## src/rtl/freq_meter_pkg.sv

```systemverilog
// freq_meter shared types: FSM state, averaging depth and
// accumulator width helper.
package freq_meter_pkg;

  typedef enum logic {
    IDLE    = 1'b0,
    MEASURE = 1'b1
  } fm_state_e;

  // log2 of the number of periods averaged when averaging is built in
  localparam int AVG_LOG2 = 2;

  function automatic int acc_width(input int cnt_w);
    return cnt_w + AVG_LOG2;
  endfunction

endpackage

```

## src/rtl/sync_edge_det.sv

```systemverilog
// Two-flop synchronizer plus registered copy; emits level and
// single-cycle rise/fall pulses. Ports: i_clk, i_reset_n, i_async,
// o_level, o_rise, o_fall.
module sync_edge_det (
  input  logic i_clk,
  input  logic i_reset_n,
  input  logic i_async,
  output logic o_level,
  output logic o_rise,
  output logic o_fall
);

  logic meta_q;
  logic sync_q;
  logic dly_q;

  always_ff @(posedge i_clk or negedge i_reset_n) begin
    if (!i_reset_n) begin
      meta_q <= 1'b0;
      sync_q <= 1'b0;
      dly_q  <= 1'b0;
    end else begin
      meta_q <= i_async;
      sync_q <= meta_q;
      dly_q  <= sync_q;
    end
  end

  assign o_level = sync_q;
  assign o_rise  = sync_q & ~dly_q;
  assign o_fall  = ~sync_q & dly_q;

endmodule

```

## src/rtl/freq_meter.sv

```systemverilog
// Period / high-time meter for an asynchronous input, in i_clk cycles,
// with sticky loss-of-signal timeout.
// Ports: i_clk, i_reset_n (async, active-low), i_signal;
// o_period, o_high_time, o_valid (1-cycle strobe), o_timeout (sticky).
// Optional: FREQ_METER_AVG_EN reports the mean of 4 measurements.
module freq_meter
  import freq_meter_pkg::*;
#(
  parameter int CNT_W          = 32,
  parameter int TIMEOUT_CYCLES = 1000000
) (
  input  logic             i_clk,
  input  logic             i_reset_n,
  input  logic             i_signal,
  output logic [CNT_W-1:0] o_period,
  output logic [CNT_W-1:0] o_high_time,
  output logic             o_valid,
  output logic             o_timeout
);

  localparam logic [CNT_W-1:0] TO_C  = CNT_W'(TIMEOUT_CYCLES);
  localparam logic [CNT_W-1:0] ONE_C = CNT_W'(1);

  logic lvl_unused;
  logic rise;
  logic fall;

  sync_edge_det u_sync (
    .i_clk     (i_clk),
    .i_reset_n (i_reset_n),
    .i_async   (i_signal),
    .o_level   (lvl_unused),
    .o_rise    (rise),
    .o_fall    (fall)
  );

  fm_state_e        state_q, state_d;
  logic [CNT_W-1:0] cnt_q, cnt_d;
  logic [CNT_W-1:0] hlat_q, hlat_d;
  logic [CNT_W-1:0] per_q, per_d;
  logic [CNT_W-1:0] high_q, high_d;
  logic             vld_q, vld_d;
  logic             to_q, to_d;

`ifdef FREQ_METER_AVG_EN
  localparam int ACC_W = acc_width(CNT_W);
  localparam logic [AVG_LOG2-1:0] IDX_ONE =
    {{(AVG_LOG2-1){1'b0}}, 1'b1};

  logic [ACC_W-1:0]    sp_q, sp_d, sp_n;
  logic [ACC_W-1:0]    sh_q, sh_d, sh_n;
  logic [AVG_LOG2-1:0] idx_q, idx_d;

  assign sp_n = sp_q + {{AVG_LOG2{1'b0}}, cnt_q};
  assign sh_n = sh_q + {{AVG_LOG2{1'b0}}, hlat_q};
`endif

  always_comb begin
    state_d = state_q;
    cnt_d   = cnt_q;
    hlat_d  = hlat_q;
    per_d   = per_q;
    high_d  = high_q;
    vld_d   = 1'b0;
    to_d    = to_q;
`ifdef FREQ_METER_AVG_EN
    sp_d    = sp_q;
    sh_d    = sh_q;
    idx_d   = idx_q;
`endif
    unique case (state_q)
      IDLE: begin
        if (rise) begin
          cnt_d   = ONE_C;
          state_d = MEASURE;
        end
      end
      MEASURE: begin
        if (rise) begin
          cnt_d = ONE_C;
          to_d  = 1'b0;
`ifdef FREQ_METER_AVG_EN
          if (idx_q == '1) begin
            per_d  = sp_n[ACC_W-1:AVG_LOG2];
            high_d = sh_n[ACC_W-1:AVG_LOG2];
            vld_d  = 1'b1;
            sp_d   = '0;
            sh_d   = '0;
            idx_d  = '0;
          end else begin
            sp_d  = sp_n;
            sh_d  = sh_n;
            idx_d = idx_q + IDX_ONE;
          end
`else
          per_d  = cnt_q;
          high_d = hlat_q;
          vld_d  = 1'b1;
`endif
        end else if (cnt_q == TO_C) begin
          // lost signal: outputs keep last measurement
          to_d    = 1'b1;
          cnt_d   = '0;
          state_d = IDLE;
`ifdef FREQ_METER_AVG_EN
          sp_d    = '0;
          sh_d    = '0;
          idx_d   = '0;
`endif
        end else begin
          if (fall) hlat_d = cnt_q;
          cnt_d = cnt_q + ONE_C;
        end
      end
      default: begin
        state_d = IDLE;
        cnt_d   = '0;
      end
    endcase
  end

  always_ff @(posedge i_clk or negedge i_reset_n) begin
    if (!i_reset_n) begin
      state_q <= IDLE;
      cnt_q   <= '0;
      hlat_q  <= '0;
      per_q   <= '0;
      high_q  <= '0;
      vld_q   <= 1'b0;
      to_q    <= 1'b0;
    end else begin
      state_q <= state_d;
      cnt_q   <= cnt_d;
      hlat_q  <= hlat_d;
      per_q   <= per_d;
      high_q  <= high_d;
      vld_q   <= vld_d;
      to_q    <= to_d;
    end
  end

`ifdef FREQ_METER_AVG_EN
  always_ff @(posedge i_clk or negedge i_reset_n) begin
    if (!i_reset_n) begin
      sp_q  <= '0;
      sh_q  <= '0;
      idx_q <= '0;
    end else begin
      sp_q  <= sp_d;
      sh_q  <= sh_d;
      idx_q <= idx_d;
    end
  end
`endif

  assign o_period    = per_q;
  assign o_high_time = high_q;
  assign o_valid     = vld_q;
  assign o_timeout   = to_q;

endmodule

```

## config.mk

```make
export PLATFORM = ihp-sg13g2
export DESIGN_NAME = freq_meter
export DESIGN_NICKNAME = d
export VERILOG_FILES = /design/src/rtl/freq_meter_pkg.sv /design/src/rtl/sync_edge_det.sv /design/src/rtl/freq_meter.sv
export SDC_FILE = /design/constraint.sdc
export NUM_CORES = 1
export LEC_CHECK = 0
export ABC_AREA = 1
export BUFFER_PORTS_ARGS = -buffer_cell sg13g2_buf_2
export CORE_ASPECT_RATIO = 1.75
export CORE_MARGIN = 22
export CORE_UTILIZATION = 35
export CTS_BUF_LIST = sg13g2_buf_16
export DETAILED_ROUTE_END_ITERATION = 6
export SETUP_SLACK_MARGIN = 0.4
export SKIP_LAST_GASP = 1
export SLEW_MARGIN = 15
export SYNTH_ARGS = -nofsm -noshare
export SYNTH_HDL_FRONTEND = slang
export SYNTH_SLANG_ARGS = --single-unit
export TNS_END_PERCENT = 30
```

## constraint.sdc

```tcl
create_clock -name i_clk -period 1.95 [get_ports i_clk]
set_input_delay 0.2925 -clock i_clk [delete_from_list [all_inputs] [get_ports i_clk]]
set_output_delay 0.2925 -clock i_clk [all_outputs]
set_load 0.02 [all_outputs]
```

After elaboration in Yosys (flattened, before gate mapping)
Cells that the tools add are included.
{"block": "totals", "register_bits": 134, "in_bits": 3, "out_inout_bits": 66, "wordCells": 35}
{"block": "classes", "add_sub_neg": 1, "eq_ne": 2, "mux": 11, "bitwise_logic": 7, "reduce_logical": 4}
{"operator": "$mux 32", "n": 3}
{"operator": "$pmux 32 s2", "n": 1}
{"operator": "$add 32x1->32 const B", "n": 1}
{"operator": "$eq 32x20->1 const B", "n": 1}
{"operator": "$mux 1", "n": 6}
{"operator": "$not 1->1", "n": 5}
{"operator": "$reduce_and 2->1", "n": 2}
{"operator": "$reduce_and 4->1", "n": 1}
{"operator": "$and 1x1->1", "n": 2}
{"operator": "$ne 2x2->1 const B", "n": 1}
{"operator": "$pmux 1 s2", "n": 1}
{"operator": "$reduce_bool 2->1", "n": 1}

Depth between registers and ports, before layout
Gate-level depths: netlist of run 1.
{"block": "depth", "word_depth": 4, "ltp_mapped": 15, "ltp_nobuf": 15}

Hierarchy
A second synthesis of run 1 with hierarchy kept.
{"block": "hier_totals", "cells_unflattened": 515, "area_unflattened_um2": 9968.2}
{"module": "freq_meter", "instances": 1, "cells_per_inst": 508, "area_per_inst_um2": 9784.9, "seq_area_each_um2": 6417.5}
{"module": "sync_edge_det", "instances": 1, "cells_per_inst": 7, "area_per_inst_um2": 183.3, "seq_area_each_um2": 147.0}

Least setup slack after synthesis of run 1
OpenSTA, ideal clock, no wires.
{"block": "synth_timing", "path_kind": "register to register", "startpoint": "reg cnt_q[0]", "endpoint": "reg cnt_q[31]", "setup_time_ps": 119, "arrival_time_ps": 1479, "t_required_ps": 1831, "setup_slack_ps": 351, "path_stages_with_launch": 12, "n_path_buf": 0, "period_less_slack_ps": 1599, "path_cell_list": "dfrbpq_1 > nand2_2 > inv_4 > nand4_1 > nor3_2 > nand4_1 > nor3_2 > nand4_1 > nor3_2 > nand3_1 > nand2_1 > nor2b_2"}
{"block": "synth_via", "elab_chain_len": 4, "elab_cells_between_ends": 5, "classes_between": "1 x add/sub; 1 x eq/ne; 3 x mux"}
{"element": "from (decl)", "line": "freq_meter.sv:38", "rtl": "logic [CNT_W-1:0] cnt_q, cnt_d;"}
{"element": "from (signal assigned)", "line": "freq_meter.sv:133", "rtl": "cnt_q <= cnt_d;"}
{"element": "$add 32x1->32 / $eq 32x20->1 (equally long branches)", "line": "freq_meter.sv:112, freq_meter.sv:100"}
{"element": "$mux 32 *", "line": "freq_meter.sv:100", "rtl": "end else if (cnt_q == TO_C) begin"}
{"element": "$mux 32 *", "line": "freq_meter.sv:79", "rtl": "if (rise) begin"}
{"element": "$pmux 32 s2 *", "line": "freq_meter.sv:71", "rtl": "unique case (state_q)"}
Every way passes the cells marked *; elsewhere a longest branch is shown, timed or not.
A chain may end at the register's enable or synchronous reset.

Worst setup path in the final report of run 1
{"block": "layout_timing", "startpoint": "reg cnt_q[0]", "endpoint": "reg cnt_q[13]"}
The elaborated chain is that of the path after synthesis.

==> parameters.txt, run 1 <==
Parameter                              Value

Run status
  Run status    finished with violations
  Violations in the final reports    max-fanout violations

Drt
  Routed len/inst    ~27 um
  Remaining DRCs    0
  Via-to-Cell Ratio    roughly 6.0
  Number of nets with antenna violations after detailed routing    0
  1st-pass router iterations    4
  Total detailed-routing wirelength    between 20000 and 25000 um
  Routed via count    about 4.4k
  Drt first-iter violations    258

Power and ir drop
  Relative contribution of sequential cells to total power    43.1%
  Worst-case vdd ir drop    9790 uV
  Proportion of power drawn by combinational gates    under 10%
  Overall Power    approximately 0.0093 W
  Leak    997 nW
  Clock group share of total power    between 50% and 60%
  Switching share of total power    approximately 17%
  Int Pwr    roughly 0.008 W
  Pwr per Cell Area    around 680 nW/um^2
  Net switching power    around 0.0016 W

Hold path
  Tightest Hold Check Type    input port to flip-flop

Critical path
  Data required time of the critical path    roughly 2.1 ns
  Worst r2r path cells    19
  Crit Reg-Reg Startpoint    cnt_q[0]$_DFFE_PN0P_
  Type of element capturing the critical path    flip-flop
  Biggest fanout along the worst timing path    4
  Critical setup path kind    flip-flop to flip-flop
  Data arrival time at the worst-slack endpoint    roughly 1.9 ns
  Critical R2R Capture    cnt_q[13]$_DFFE_PN0P_
  Worst setup path start    cnt_q[0]$_DFFE_PN0P_
  Setup crit start kind    flip-flop
  Capture point of the worst path    cnt_q[13]$_DFFE_PN0P_
  Register-to-Register Setup Slack    0.18 ns

Synth
  Netlist area before placement    between 9000 and 10000 um^2
  Post-synth cell types    25
  Post-synthesis sequential area ratio    ~66%
  Number of register bits inferred by synthesis    134
  Post-Syn Nets    516
  Post-synthesis cell count    between 500 and 600
  Ys Warns    1
  Mean instance size in the synthesized netlist    roughly 19 um^2

Floorplanning
  Taps Inserted    0
  Die height    267 um
  Standard-cell row count    58
  Die area    around 46000 um^2
  Core footprint    27900 um^2
  Top-Level Pins    69
  Initial core utilization    35.7%
  Die span in x    ~170 um

STA
  Actual slew at the worst max-slew pin    approximately 0.33 ns
  Final-layout setup total negative slack    0 ns
  Shortest period the worst path allows    1.77 ns
  Max-slew headroom at the worst pin    between 80% and 90%
  Hold WS    between 0.1 and 0.15 ns
  Final-report max-slew violation count    0
  Worst Clk Skew    about 0.036 ns
  Final setup vio count    0
  Number of max-fanout violations in the final report    1
  Unrepaired setup endpoints after global routing    yes
  Final worst-path setup slack    between 0.15 and 0.2 ns
  Top achievable clock speed    roughly 0.57 GHz
  Final hold vios    0
  Period utilisation layout    between 90% and 100%

GRT
  Global-route wire length before repair    roughly 30000 um
  Largest net degree at the start of global routing    17
  Via count of the first global-routing pass    around 4.5k
  Antenna violations before repair    0
  Global-route usage over all layers    between 5 and 6%
  Total global routing overflow    0

CTS
  Clock tree from TritonCTS    built
  Post-cts hold buffer count    0
  H-tree depth    5
  Clock root buffer    sg13g2_buf_16
  Number of sinks on the clock net    134
  CTS buffer count    a little under 50
  Clock-pin slew on the worst setup and hold paths    around 0.020 ns
  Clock latency on the worst-skew pair    0.30 ns
  Longest Clk Path Bufs    3

Place
  Port Buffer Count    68
  Pre-CTS worst setup slack    around 0.16 ns
  RePlAce Congestion    0.490
  Placed wire-length estimate    14000 um
  Number of cells after detailed placement    slightly above 600

Final layout
  Most common cell after layout, fill and taps aside    sg13g2_dfrbpq_1
  Fraction of final layout cells sized beyond drive strength 1    a little under a quarter
  Layout overhead on the synthesized area    38.7%
  Final cell count without fillers    740
  Net count of the finished layout    ~740
  Number of inserted diodes    0
  Most frequent cells in the layout    sg13g2_dfrbpq_1 (129), sg13g2_buf_1 (108), sg13g2_buf_2 (78)

Run
  Max Cap Viol    0
[cell families (layout without fill, tap and decap cells)]
kind of cell | after synthesis | after routing | share of synthesized area (%)
AO/OA/AOI/OAI | 94 | 94 | 8.76
AND/OR/NAND/NOR | 181 | 181 | 15.2
multiplexers | 32 | 32 | 5.83
flip-flops | 134 | 134 | 65.9
buffers and inverters | 72 | 299 | 4.39
[flip-flops by register name (all words and copies together) (netlist names), 32 cells and up]
name / count
o_high_time: 32
hlat_q: 32
o_period: 32
cnt_q: 32
[layout make-up]
type	instances	area, um^2
clock buffer	49	2220
fill	1526	14100
timing repair buffer	194	1650
sequential	134	6570
multi-input combinational	307	3060
inverter	50	288
clock inverter	6	32.7
[how the worst min path moves through the flow]
stage | start | endpoint | depth (start not counted)
after floorplan | u_sync.meta_q$_DFF_PN0_ | u_sync.o_level$_DFF_PN0_ | 0
after global placement | u_sync.meta_q$_DFF_PN0_ | u_sync.o_level$_DFF_PN0_ | 0
after detailed placement | u_sync.meta_q$_DFF_PN0_ | u_sync.o_level$_DFF_PN0_ | 0
after CTS | i_signal | u_sync.meta_q$_DFF_PN0_ | 1
after global routing | i_signal | u_sync.meta_q$_DFF_PN0_ | 1
final | i_signal | u_sync.meta_q$_DFF_PN0_ | 1
[power by group through the flow]
stage / clock network [W] / logic (W) / registers [W]
5_1_grt: 0.00501 / 0.000513 / 0.00404
6_report: 0.00485 / 0.000461 / 0.00402
3_3_place_gp: 0 / 0.000445 / 0.00404
3_5_place_dp: 0 / 0.000454 / 0.00405
4_1_cts: 0.00488 / 0.000470 / 0.00403
2_1_floorplan: 0 / 0.000159 / 0.00411
[per-stage QoR]
step / area [um^2] / utilization, %
final: 13800 / 49.6
after CTS: 13600 / 48.9
after detailed placement: 11000 / 39.3
after floorplan: 9970 / -
after global placement: 10900 / 39.3
after global routing: 13800 / 49.6
[per-layer routing]
layer,up-vias,global-route usage (%),wire length (um)
Metal1,2281,-,-
Metal5,-,0,26
Metal3,114,8.07,7590
Metal2,2022,16.7,11700
Metal4,4,0.166,890
[synth_stat cells]
| cell | count | share of area [%] |
|---|---|---|
| sg13g2_a21o_1 | 1 | 0.13 |
| sg13g2_a21oi_1 | 45 | 4.1 |
| sg13g2_a221oi_1 | 3 | 0.44 |
| sg13g2_and3_1 | 1 | 0.13 |
| sg13g2_and4_1 | 1 | 0.15 |
| sg13g2_buf_1 | 22 | 1.6 |
| sg13g2_dfrbpq_1 | 134 | 66 |
| sg13g2_inv_1 | 49 | 2.7 |
| sg13g2_inv_4 | 1 | 0.11 |
| sg13g2_mux2_1 | 32 | 5.8 |
| sg13g2_nand2_1 | 61 | 4.4 |
| sg13g2_nand2_2 | 4 | 0.44 |
| sg13g2_nand2b_1 | 1 | 0.091 |
| sg13g2_nand2b_2 | 1 | 0.15 |
| sg13g2_nand3_1 | 8 | 0.73 |
| sg13g2_nand3b_1 | 1 | 0.13 |
| sg13g2_nand4_1 | 9 | 0.98 |
| sg13g2_nor2_1 | 61 | 4.4 |
| sg13g2_nor2_2 | 4 | 0.44 |
| sg13g2_nor2b_2 | 1 | 0.13 |
| sg13g2_nor3_1 | 17 | 1.5 |
| sg13g2_nor3_2 | 3 | 0.49 |
| sg13g2_nor4_1 | 7 | 0.76 |
| sg13g2_o21ai_1 | 45 | 4.1 |
| sg13g2_or3_1 | 1 | 0.13 |
[critical path, cell delays in order, from the launching register on]
cell	delay, ns
sg13g2_dfrbpq_2	0.20
sg13g2_nand2_2	0.08
sg13g2_inv_4	0.03
sg13g2_nand4_1	0.18
sg13g2_nor3_2	0.12
sg13g2_buf_1	0.09
sg13g2_buf_1	0.07
sg13g2_buf_1	0.07
sg13g2_buf_1	0.07
sg13g2_buf_1	0.06
sg13g2_buf_1	0.07
sg13g2_buf_1	0.08
sg13g2_buf_1	0.07
sg13g2_buf_1	0.06
sg13g2_buf_1	0.06
sg13g2_buf_1	0.07
sg13g2_buf_1	0.07
sg13g2_buf_2	0.07
sg13g2_buf_1	0.06
sg13g2_a221oi_1	0.06
[repair_timing]
| action | 4_1_cts | 5_1_grt |
|---|---|---|
| gates cloned | 0 | 0 |
| setup buffers | 47 | 15 |
| pin swaps | 10 | 13 |
| resized for setup | 20 | 15 |
| endpoints found under the setup margin | 41 | 47 |
No activity file was read; power rests on OpenSTA's default activity.
==> run 2, diff against run 1 <==
--- a/config.mk
+++ b/config.mk
@@ -9,9 +9,10 @@
 export BUFFER_PORTS_ARGS = -buffer_cell sg13g2_buf_2
 export CORE_ASPECT_RATIO = 1.75
 export CORE_MARGIN = 22
-export CORE_UTILIZATION = 35
-export CTS_BUF_LIST = sg13g2_buf_16
+export CORE_UTILIZATION = 58
+export CTS_BUF_LIST = sg13g2_buf_2 sg13g2_buf_4 sg13g2_buf_8
 export DETAILED_ROUTE_END_ITERATION = 6
+export PLACE_DENSITY = 0.83
 export SETUP_SLACK_MARGIN = 0.4
 export SKIP_LAST_GASP = 1
 export SLEW_MARGIN = 15
==> run 2 against run 1 <==
The run still ends with max-fanout violations unresolved. Maximum frequency down 7.0%. Via count rose by 5.0%. Clock power down 44%. Critical path depth shrank 5. Combinational power grew 2%. Sequential cell count unchanged. Hold slack worse by 0.029 ns. Wire length fell by 2.0%. Sequential share of layout area increased by 4.9 points. Final cell count decreased by 3.1%. First-iteration DRC count increased by 39%. Critical path type unchanged. Largest cell class unchanged. Largest power group is now registers.
==> parameters.txt, run 2 (synthesized netlist as in run 1, its figures left out) <==
Parameter                              Value

Run status
  Run status    finished with violations
  Violations in the final reports    max-fanout violations

STA
  Top achievable clock speed    approximately 0.53 GHz
  Hold WS    roughly 0.086 ns
  Shortest period the worst path allows    around 1.9 ns
  Number of max-fanout violations in the final report    1
  Period utilisation layout    a little over nine tenths
  Final-report max-slew violation count    0
  Max-slew headroom at the worst pin    86.8%
  Final setup vio count    0
  Actual slew at the worst max-slew pin    between 0.3 and 0.4 ns
  Final hold vios    0
  Worst Clk Skew    0.00954 ns
  Unrepaired setup endpoints after global routing    yes

CTS
  Clock latency on the worst-skew pair    around 0.3 ns
  Longest Clk Path Bufs    3
  Post-cts hold buffer count    0
  Number of sinks on the clock net    about 130
  Clock-pin slew on the worst setup and hold paths    roughly 0.02 ns
  CTS buffer count    between 40 and 50
  Clock root buffer    sg13g2_buf_8
  Clock tree from TritonCTS    built
  H-tree depth    5

Floorplanning
  Top-Level Pins    between 60 and 70
  Taps Inserted    0
  Standard-cell row count    45
  Die height    217 um
  Die span in x    143 um
  Die area    31100 um^2
  Core footprint    16800 um^2
  Initial core utilization    59.3%

Critical path
  Worst r2r path cells    14
  Data required time of the critical path    around 2.1 ns
  Critical setup path kind    flip-flop to flip-flop
  Crit-path slowest cell    sg13g2_dfrbpq_2
  Biggest fanout along the worst timing path    4
  Type of element capturing the critical path    flip-flop
  Cells traversed along the worst timing path    nand2_2 -> nor2_2 -> nand4_1 -> nor3_2 -> buf_1 -> nand4_1 -> nor3_2 -> nand4_1 -> buf_4 -> nand2b_2 -> nor2_2 -> nand2_2 -> nand2_2 -> a21oi_2
  Data arrival time at the worst-slack endpoint    approximately 2.1 ns
  Maximum cell stage delay along the critical path    around 0.19 ns
  Setup crit start kind    flip-flop

Final layout
  Final core utilization    between 70% and 80%
  Most frequent cells in the layout    sg13g2_dfrbpq_1 (127), sg13g2_buf_1 (84), sg13g2_buf_2 (82)
  Footprint of the flip-flops and latches    6580 um^2
  Layout overhead on the synthesized area    25.8%
  Area taken by multi-input logic gates    just over 3000 um^2
  Net count of the finished layout    a little over 700
  Number of filler instances in the final layout    approximately 640
  Most common cell after layout, fill and taps aside    sg13g2_dfrbpq_1
  Fraction of final layout cells sized beyond drive strength 1    about a quarter
  Post-route standard cell area excluding fillers    12500 um^2
  Number of inserted diodes    0

Hold path
  Number of stages on the worst hold path    1
  Tightest Hold Check Type    input port to flip-flop

Drt
  Routed len/inst    27.6 um
  1st-pass router iterations    4
  Drt first-iter violations    359
  Routed via count    about 4.6k
  Via-to-Cell Ratio    around 6.5
  Wl on Metal2    approximately 12000 um
  Number of nets with antenna violations after detailed routing    0
  Remaining DRCs    0
  Total detailed-routing wirelength    approximately 20000 um
  DR WL Metal4    1210 um
  Metal3 Routed Length    about 7000 um

GRT
  Antenna violations before repair    0
  Largest net degree at the start of global routing    17
  Total global routing overflow    0
  Global-route wire length before repair    between 20000 and 30000 um
  Global-route usage over all layers    8.51%
  Via count of the first global-routing pass    4472

Power and ir drop
  Clock group share of total power    a little under two fifths
  Switching share of total power    between 10% and 20%
  Proportion of power drawn by combinational gates    6.5%
  Worst-case vdd ir drop    about 8000 uV
  Relative contribution of sequential cells to total power    a little under three fifths
  Leak    roughly 380 nW
  Int Pwr    around 0.006 W
  Pwr per Cell Area    roughly 570 nW/um^2
  Net switching power    roughly 0.0012 W

Place
  Placed wire-length estimate    approximately 13000 um
  Placement-stage cell area    10900 um^2
  RePlAce Congestion    about 0.50
  Port Buffer Count    68

Run
  Max Cap Viol    0
[run 2: repair_timing]
action,CTS,global route
setup endpoints to repair,37,48
hold endpoints to repair,0,0
pin swaps,4,11
resized for setup,21,21
setup buffers,31,14
[run 2: area by class of cell]
| cell class | count | area share [%] |
|---|---|---|
| clock buffers | 49 | 9.22 |
| clock inverters | 6 | 0.260 |
| inverters | 50 | 2.30 |
| multi-input cells | 307 | 24.2 |
| flip-flops and latches | 134 | 52.5 |
| repair buffers | 171 | 11.6 |
[run 2: stage by stage]
| step | total power [W] | std cells | TNS, ns | setup WS (ns) |
|---|---|---|---|---|
| after CTS | 0.00720 | 703 | 0 | 0.351 |
| after global routing | 0.00740 | 717 | -0.125 | -0.0323 |
| after floorplan | 0.00427 | 513 | 0 | 0.351 |
| after detailed placement | 0.00448 | 617 | 0 | 0.190 |
| final | 0.00721 | 717 | 0 | 0.0490 |
| after global placement | 0.00446 | 617 | 0 | 0.269 |
[run 2: final timing paths]
path / startpoint / endpoint / slack (ns)
setup / recovery: cnt_q[4]$_DFFE_PN0P_ / cnt_q[25]$_DFFE_PN0P_ / 0.05
max in group asynchronous: i_reset_n / o_high_time[11]$_DFFE_PN0P_ / 1.06
hold reg to reg: u_sync.meta_q$_DFF_PN0_ / u_sync.o_level$_DFF_PN0_ / 0.19
hold / removal: i_signal / u_sync.meta_q$_DFF_PN0_ / 0.09
setup reg to reg: cnt_q[4]$_DFFE_PN0P_ / cnt_q[25]$_DFFE_PN0P_ / 0.05
min in group asynchronous: i_reset_n / hlat_q[24]$_DFFE_PN0P_ / 0.21
[run 2: per-layer routing]
metal | vias to the layer above | GRT usage [%] | part of all wire, %
Metal1 | 2240 | - | -
Metal4 | 4 | 0.501 | 6.1
Metal5 | - | 0 | 0.12
Metal2 | 2205 | 24.1 | 58
Metal3 | 194 | 10.9 | 36
[run 2: critical path, delay by kind of cell (launching register included)]
| family | cells | cell delay (ns) |
|---|---|---|
| flops | 1 | 0.19 |
| compound gates | 1 | 0.03 |
| buf+inv | 2 | 0.24 |
| simple gates | 11 | 1.33 |
[run 2: power groups by stage]
| stage | sequential (W) | clock, W | combinational [W] |
|---|---|---|---|
| 6_report | 0.00402 | 0.00272 | 0.000469 |
| 5_1_grt | 0.00403 | 0.00285 | 0.000514 |
| 4_1_cts | 0.00402 | 0.00272 | 0.000463 |
| 3_5_place_dp | 0.00405 | 0 | 0.000436 |
| 3_3_place_gp | 0.00404 | 0 | 0.000424 |
| 2_1_floorplan | 0.00411 | 0 | 0.000159 |
==> run 3, diff against run 2 <==
--- a/config.mk
+++ b/config.mk
@@ -13,10 +13,11 @@
 export CTS_BUF_LIST = sg13g2_buf_2 sg13g2_buf_4 sg13g2_buf_8
 export DETAILED_ROUTE_END_ITERATION = 6
 export PLACE_DENSITY = 0.83
-export SETUP_SLACK_MARGIN = 0.4
+export SETUP_SLACK_MARGIN = 0.05
 export SKIP_LAST_GASP = 1
 export SLEW_MARGIN = 15
 export SYNTH_ARGS = -nofsm -noshare
 export SYNTH_HDL_FRONTEND = slang
+export SYNTH_HIERARCHICAL = 1
 export SYNTH_SLANG_ARGS = --single-unit
 export TNS_END_PERCENT = 30
==> run 3 against run 2 <==
Clock skew barely moved. Hold slack got worse by 0.0019 ns. Core utilization fell by 2.8 points. Final cell count fell by 5.4%. Largest power group unchanged. Sequential power fell by 2%. The flow still finishes with violations (max-fanout violations). Sequential cell count did not move. Die area barely moved. Sequential share of layout area rose by 2.0 points. Maximum frequency fell by 1.0%. Total power fell by 3.4%. Non-clock buffer count fell by 40. First-iteration DRC count fell by 15%.
==> parameters.txt, run 3 <==
Parameter                              Value

Run status
  Run status    finished with violations
  Violations in the final reports    max-fanout violations

CTS
  Clock-pin slew on the worst setup and hold paths    0.02 ns
  Number of sinks on the clock net    between 100 and 150
  Clock tree from TritonCTS    built
  CTS buffer count    between 40 and 50
  Longest Clk Path Bufs    3
  Clock latency on the worst-skew pair    0.30 ns
  Clock root buffer    sg13g2_buf_8
  H-tree depth    5

Final layout
  Most frequent cells in the layout    sg13g2_dfrbpq_1 (134), sg13g2_nand2_1 (93), sg13g2_o21ai_1 (81)
  Most common cell after layout, fill and taps aside    sg13g2_dfrbpq_1
  Fraction of final layout cells sized beyond drive strength 1    19.6%
  Layout overhead on the synthesized area    21.0%
  Number of inserted diodes    0
  Final core utilization    between 70% and 80%
  Net count of the finished layout    roughly 680

Power and ir drop
  Net switching power    roughly 0.0011 W
  Leak    384 nW
  Proportion of power drawn by combinational gates    under 10%
  Int Pwr    approximately 0.006 W
  Relative contribution of sequential cells to total power    around 56%
  Switching share of total power    approximately 16%
  Pwr per Cell Area    around 580 nW/um^2
  Clock group share of total power    39.0%
  Worst-case vdd ir drop    6600 uV

STA
  Final-report max-slew violation count    0
  Final worst-path setup slack    roughly 0.029 ns
  Shortest period the worst path allows    roughly 1.9 ns
  Max-slew headroom at the worst pin    approximately 86%
  Final setup vio count    0
  Final-layout setup total negative slack    0 ns
  Top achievable clock speed    approximately 0.52 GHz
  Unrepaired setup endpoints after global routing    yes
  Period utilisation layout    between 90 and 100%
  Worst Clk Skew    roughly 0.0095 ns
  Actual slew at the worst max-slew pin    around 0.34 ns
  Number of max-fanout violations in the final report    1
  Final hold vios    0

Synth
  Mean instance size in the synthesized netlist    just under 20 um^2
  Ys Warns    4
  Post-synthesis cell count    between 500 and 600
  Number of register bits inferred by synthesis    approximately 130
  Post-synthesis sequential area ratio    around two thirds
  Post-synth cell types    25
  Most frequently used flop master after synthesis    sg13g2_dfrbpq_1
  Dominant cell by count in the synthesized netlist    sg13g2_dfrbpq_1
  Post-Syn Nets    518
  Netlist area before placement    ~10000 um^2
  Top cells by area, synth    sg13g2_dfrbpq_1 (66%), sg13g2_o21ai_1 (7.4%), sg13g2_nand2_1 (6.8%), sg13g2_mux2_1 (5.8%), sg13g2_inv_1 (2.8%)
  Share of the synthesized area in the top cell type    around two thirds
  Top post-synthesis cells by count    sg13g2_dfrbpq_1 (134), sg13g2_nand2_1 (93), sg13g2_o21ai_1 (81)
  Post-synth top area cell    sg13g2_dfrbpq_1

Critical path
  Kind of cell adding the most delay to the critical path    simple AND/OR/NAND/NOR gates
  Biggest fanout along the worst timing path    6
  Data required time of the critical path    2.13 ns
  Cells traversed along the worst timing path    nand3_1 -> nor3_2 -> nand4_1 -> buf_2 -> nor3_2 -> nand4_1 -> buf_1 -> nor3_2 -> nand3_1 -> nand2_1 -> nor2b_2
  Register-to-Register Setup Slack    a little under 0.03 ns
  Number of cells on the critical path    11
  Most common cell type on the critical path    sg13g2_nor3_2
  Crit Reg-Reg Startpoint    cnt_q[0]$_DFFE_PN0P_
  Worst setup path start    cnt_q[0]$_DFFE_PN0P_
  Type of element capturing the critical path    flip-flop
  Number of buffers and inverters on the critical path    2
  Maximum cell stage delay along the critical path    0.23 ns
  Critical setup path kind    flip-flop to flip-flop
  Data arrival time at the worst-slack endpoint    2.10 ns
  Critical R2R Capture    cnt_q[31]$_DFFE_PN0P_
  Capture point of the worst path    cnt_q[31]$_DFFE_PN0P_
  Worst r2r path cells    11
  Setup crit start kind    flip-flop
  Crit-path slowest cell    sg13g2_dfrbpq_1

Floorplanning
  Die area    between 30000 and 40000 um^2
  Initial core utilization    between 50% and 60%
  Die span in x    143 um
  Die height    217 um
  Standard-cell row count    between 40 and 50
  Top-Level Pins    approximately 70
  Core footprint    between 15000 and 20000 um^2
  Taps Inserted    0

Place
  Placed wire-length estimate    ~13000 um
  Pre-CTS worst setup slack    roughly 0.17 ns
  Port Buffer Count    68
  RePlAce Congestion    ~0.50

Drt
  Total detailed-routing wirelength    approximately 19000 um
  Wl on Metal2    about 11000 um
  Number of nets with antenna violations after detailed routing    0
  1st-pass router iterations    4
  Metal3 Routed Length    between 6000 and 7000 um
  Routed via count    roughly 4.3k
  Remaining DRCs    0
  Via-to-Cell Ratio    ~6.4
  Drt first-iter violations    approximately 300
  Routed len/inst    roughly 27 um
  DR WL Metal4    1110 um

GRT
  Total global routing overflow    0
  Antenna violations before repair    0
  Largest net degree at the start of global routing    17
  Global-route wire length before repair    a little under 30000 um
  Global-route usage over all layers    under 10%
  Via count of the first global-routing pass    4269

Hold path
  Tightest Hold Check Type    input port to flip-flop

Run
  Max Cap Viol    0
## run 3: cell types whose count changed after synthesis, sizes merged, moves of 2 or more
cell / previous run / this run
a21oi: 45 / 10
a221oi: 3 / 1
a22oi: 0 / 4
inv: 50 / 54
nand2: 65 / 94
nand3: 8 / 10
nand4: 9 / 5
nor2: 65 / 30
nor3: 20 / 22
o21ai: 45 / 81
## run 3: layer usage
metal   global-route usage (%)  part of all wire, %  up-vias
Metal1                       -                    -     2160
Metal5                       0                 0.12        -
Metal3                    10.5                   36      194
Metal4                   0.309                  6.0        6
Metal2                    24.2                   58     1957
## run 3: what timing repair did
action	in CTS	in global routing
resized for setup	0	1
endpoints found under the setup margin	0	5
setup buffers	0	3
hold buffers	0	0
## run 3: worst reg2reg max path, stage delays in order, from the launching register on
cell and delay (ns):
sg13g2_dfrbpq_1 0.23, sg13g2_nand3_1 0.15, sg13g2_nor3_2 0.17, sg13g2_nand4_1 0.18
sg13g2_buf_2 0.13, sg13g2_nor3_2 0.17, sg13g2_nand4_1 0.23, sg13g2_buf_1 0.13
sg13g2_nor3_2 0.13, sg13g2_nand3_1 0.14, sg13g2_nand2_1 0.06, sg13g2_nor2b_2 0.10
## run 3: cells by family (layout without fill, tap and decap cells)
family | after synthesis | after routing | synth area share (%)
and+or+nand+nor | 174 | 174 | 14.4
DFF | 134 | 134 | 65.9
AOI/OAI and AO/OA | 97 | 97 | 8.99
buffers and inverters | 77 | 240 | 4.75
muxes | 32 | 32 | 5.82
xor gates and xnor gates | 1 | 1 | 0.146
## run 3: area by class of cell
type,count,area [um^2]
timing repair buffer,131,1080
sequential,134,6560
fill,720,4760
inverter,54,299
clock inverter,6,32.7
multi-input combinational,304,2930
clock buffer,49,1160
## run 3: power by group through the flow
stage                     Clock (W)  Combinational, W  Sequential (W)
after detailed placement          0          0.000316         0.00397
after global routing        0.00286          0.000349         0.00394
after global placement            0          0.000304         0.00396
after CTS                   0.00273          0.000320         0.00394
final                       0.00271          0.000315         0.00394
after floorplan                   0          0.000134         0.00399
## run 3: stage by stage
stage | hold slack [ns] | cells | total power (W) | cell area, um^2
after floorplan | 0.184 | 515 | 0.00413 | 9970
after global placement | 0.185 | 620 | 0.00426 | 10800
after detailed placement | 0.184 | 620 | 0.00428 | 10800
after CTS | 0.0725 | 675 | 0.00699 | 12000
after global routing | 0.0606 | 678 | 0.00716 | 12100
final | 0.0840 | 678 | 0.00697 | 12100
## run 3: how the worst min path moves through the flow
stage | startpoint | to | slack, ns | depth (start not counted)
floorplan | u_sync/meta_q$_DFF_PN0_ | u_sync/o_level$_DFF_PN0_ | 0.18 | 0
CTS | i_signal | u_sync/meta_q$_DFF_PN0_ | 0.07 | 1
detailed placement | u_sync/meta_q$_DFF_PN0_ | u_sync/o_level$_DFF_PN0_ | 0.18 | 0
global placement | u_sync/meta_q$_DFF_PN0_ | u_sync/o_level$_DFF_PN0_ | 0.19 | 0
global route | i_signal | u_sync/meta_q$_DFF_PN0_ | 0.06 | 1
finish | i_signal | u_sync/meta_q$_DFF_PN0_ | 0.08 | 1
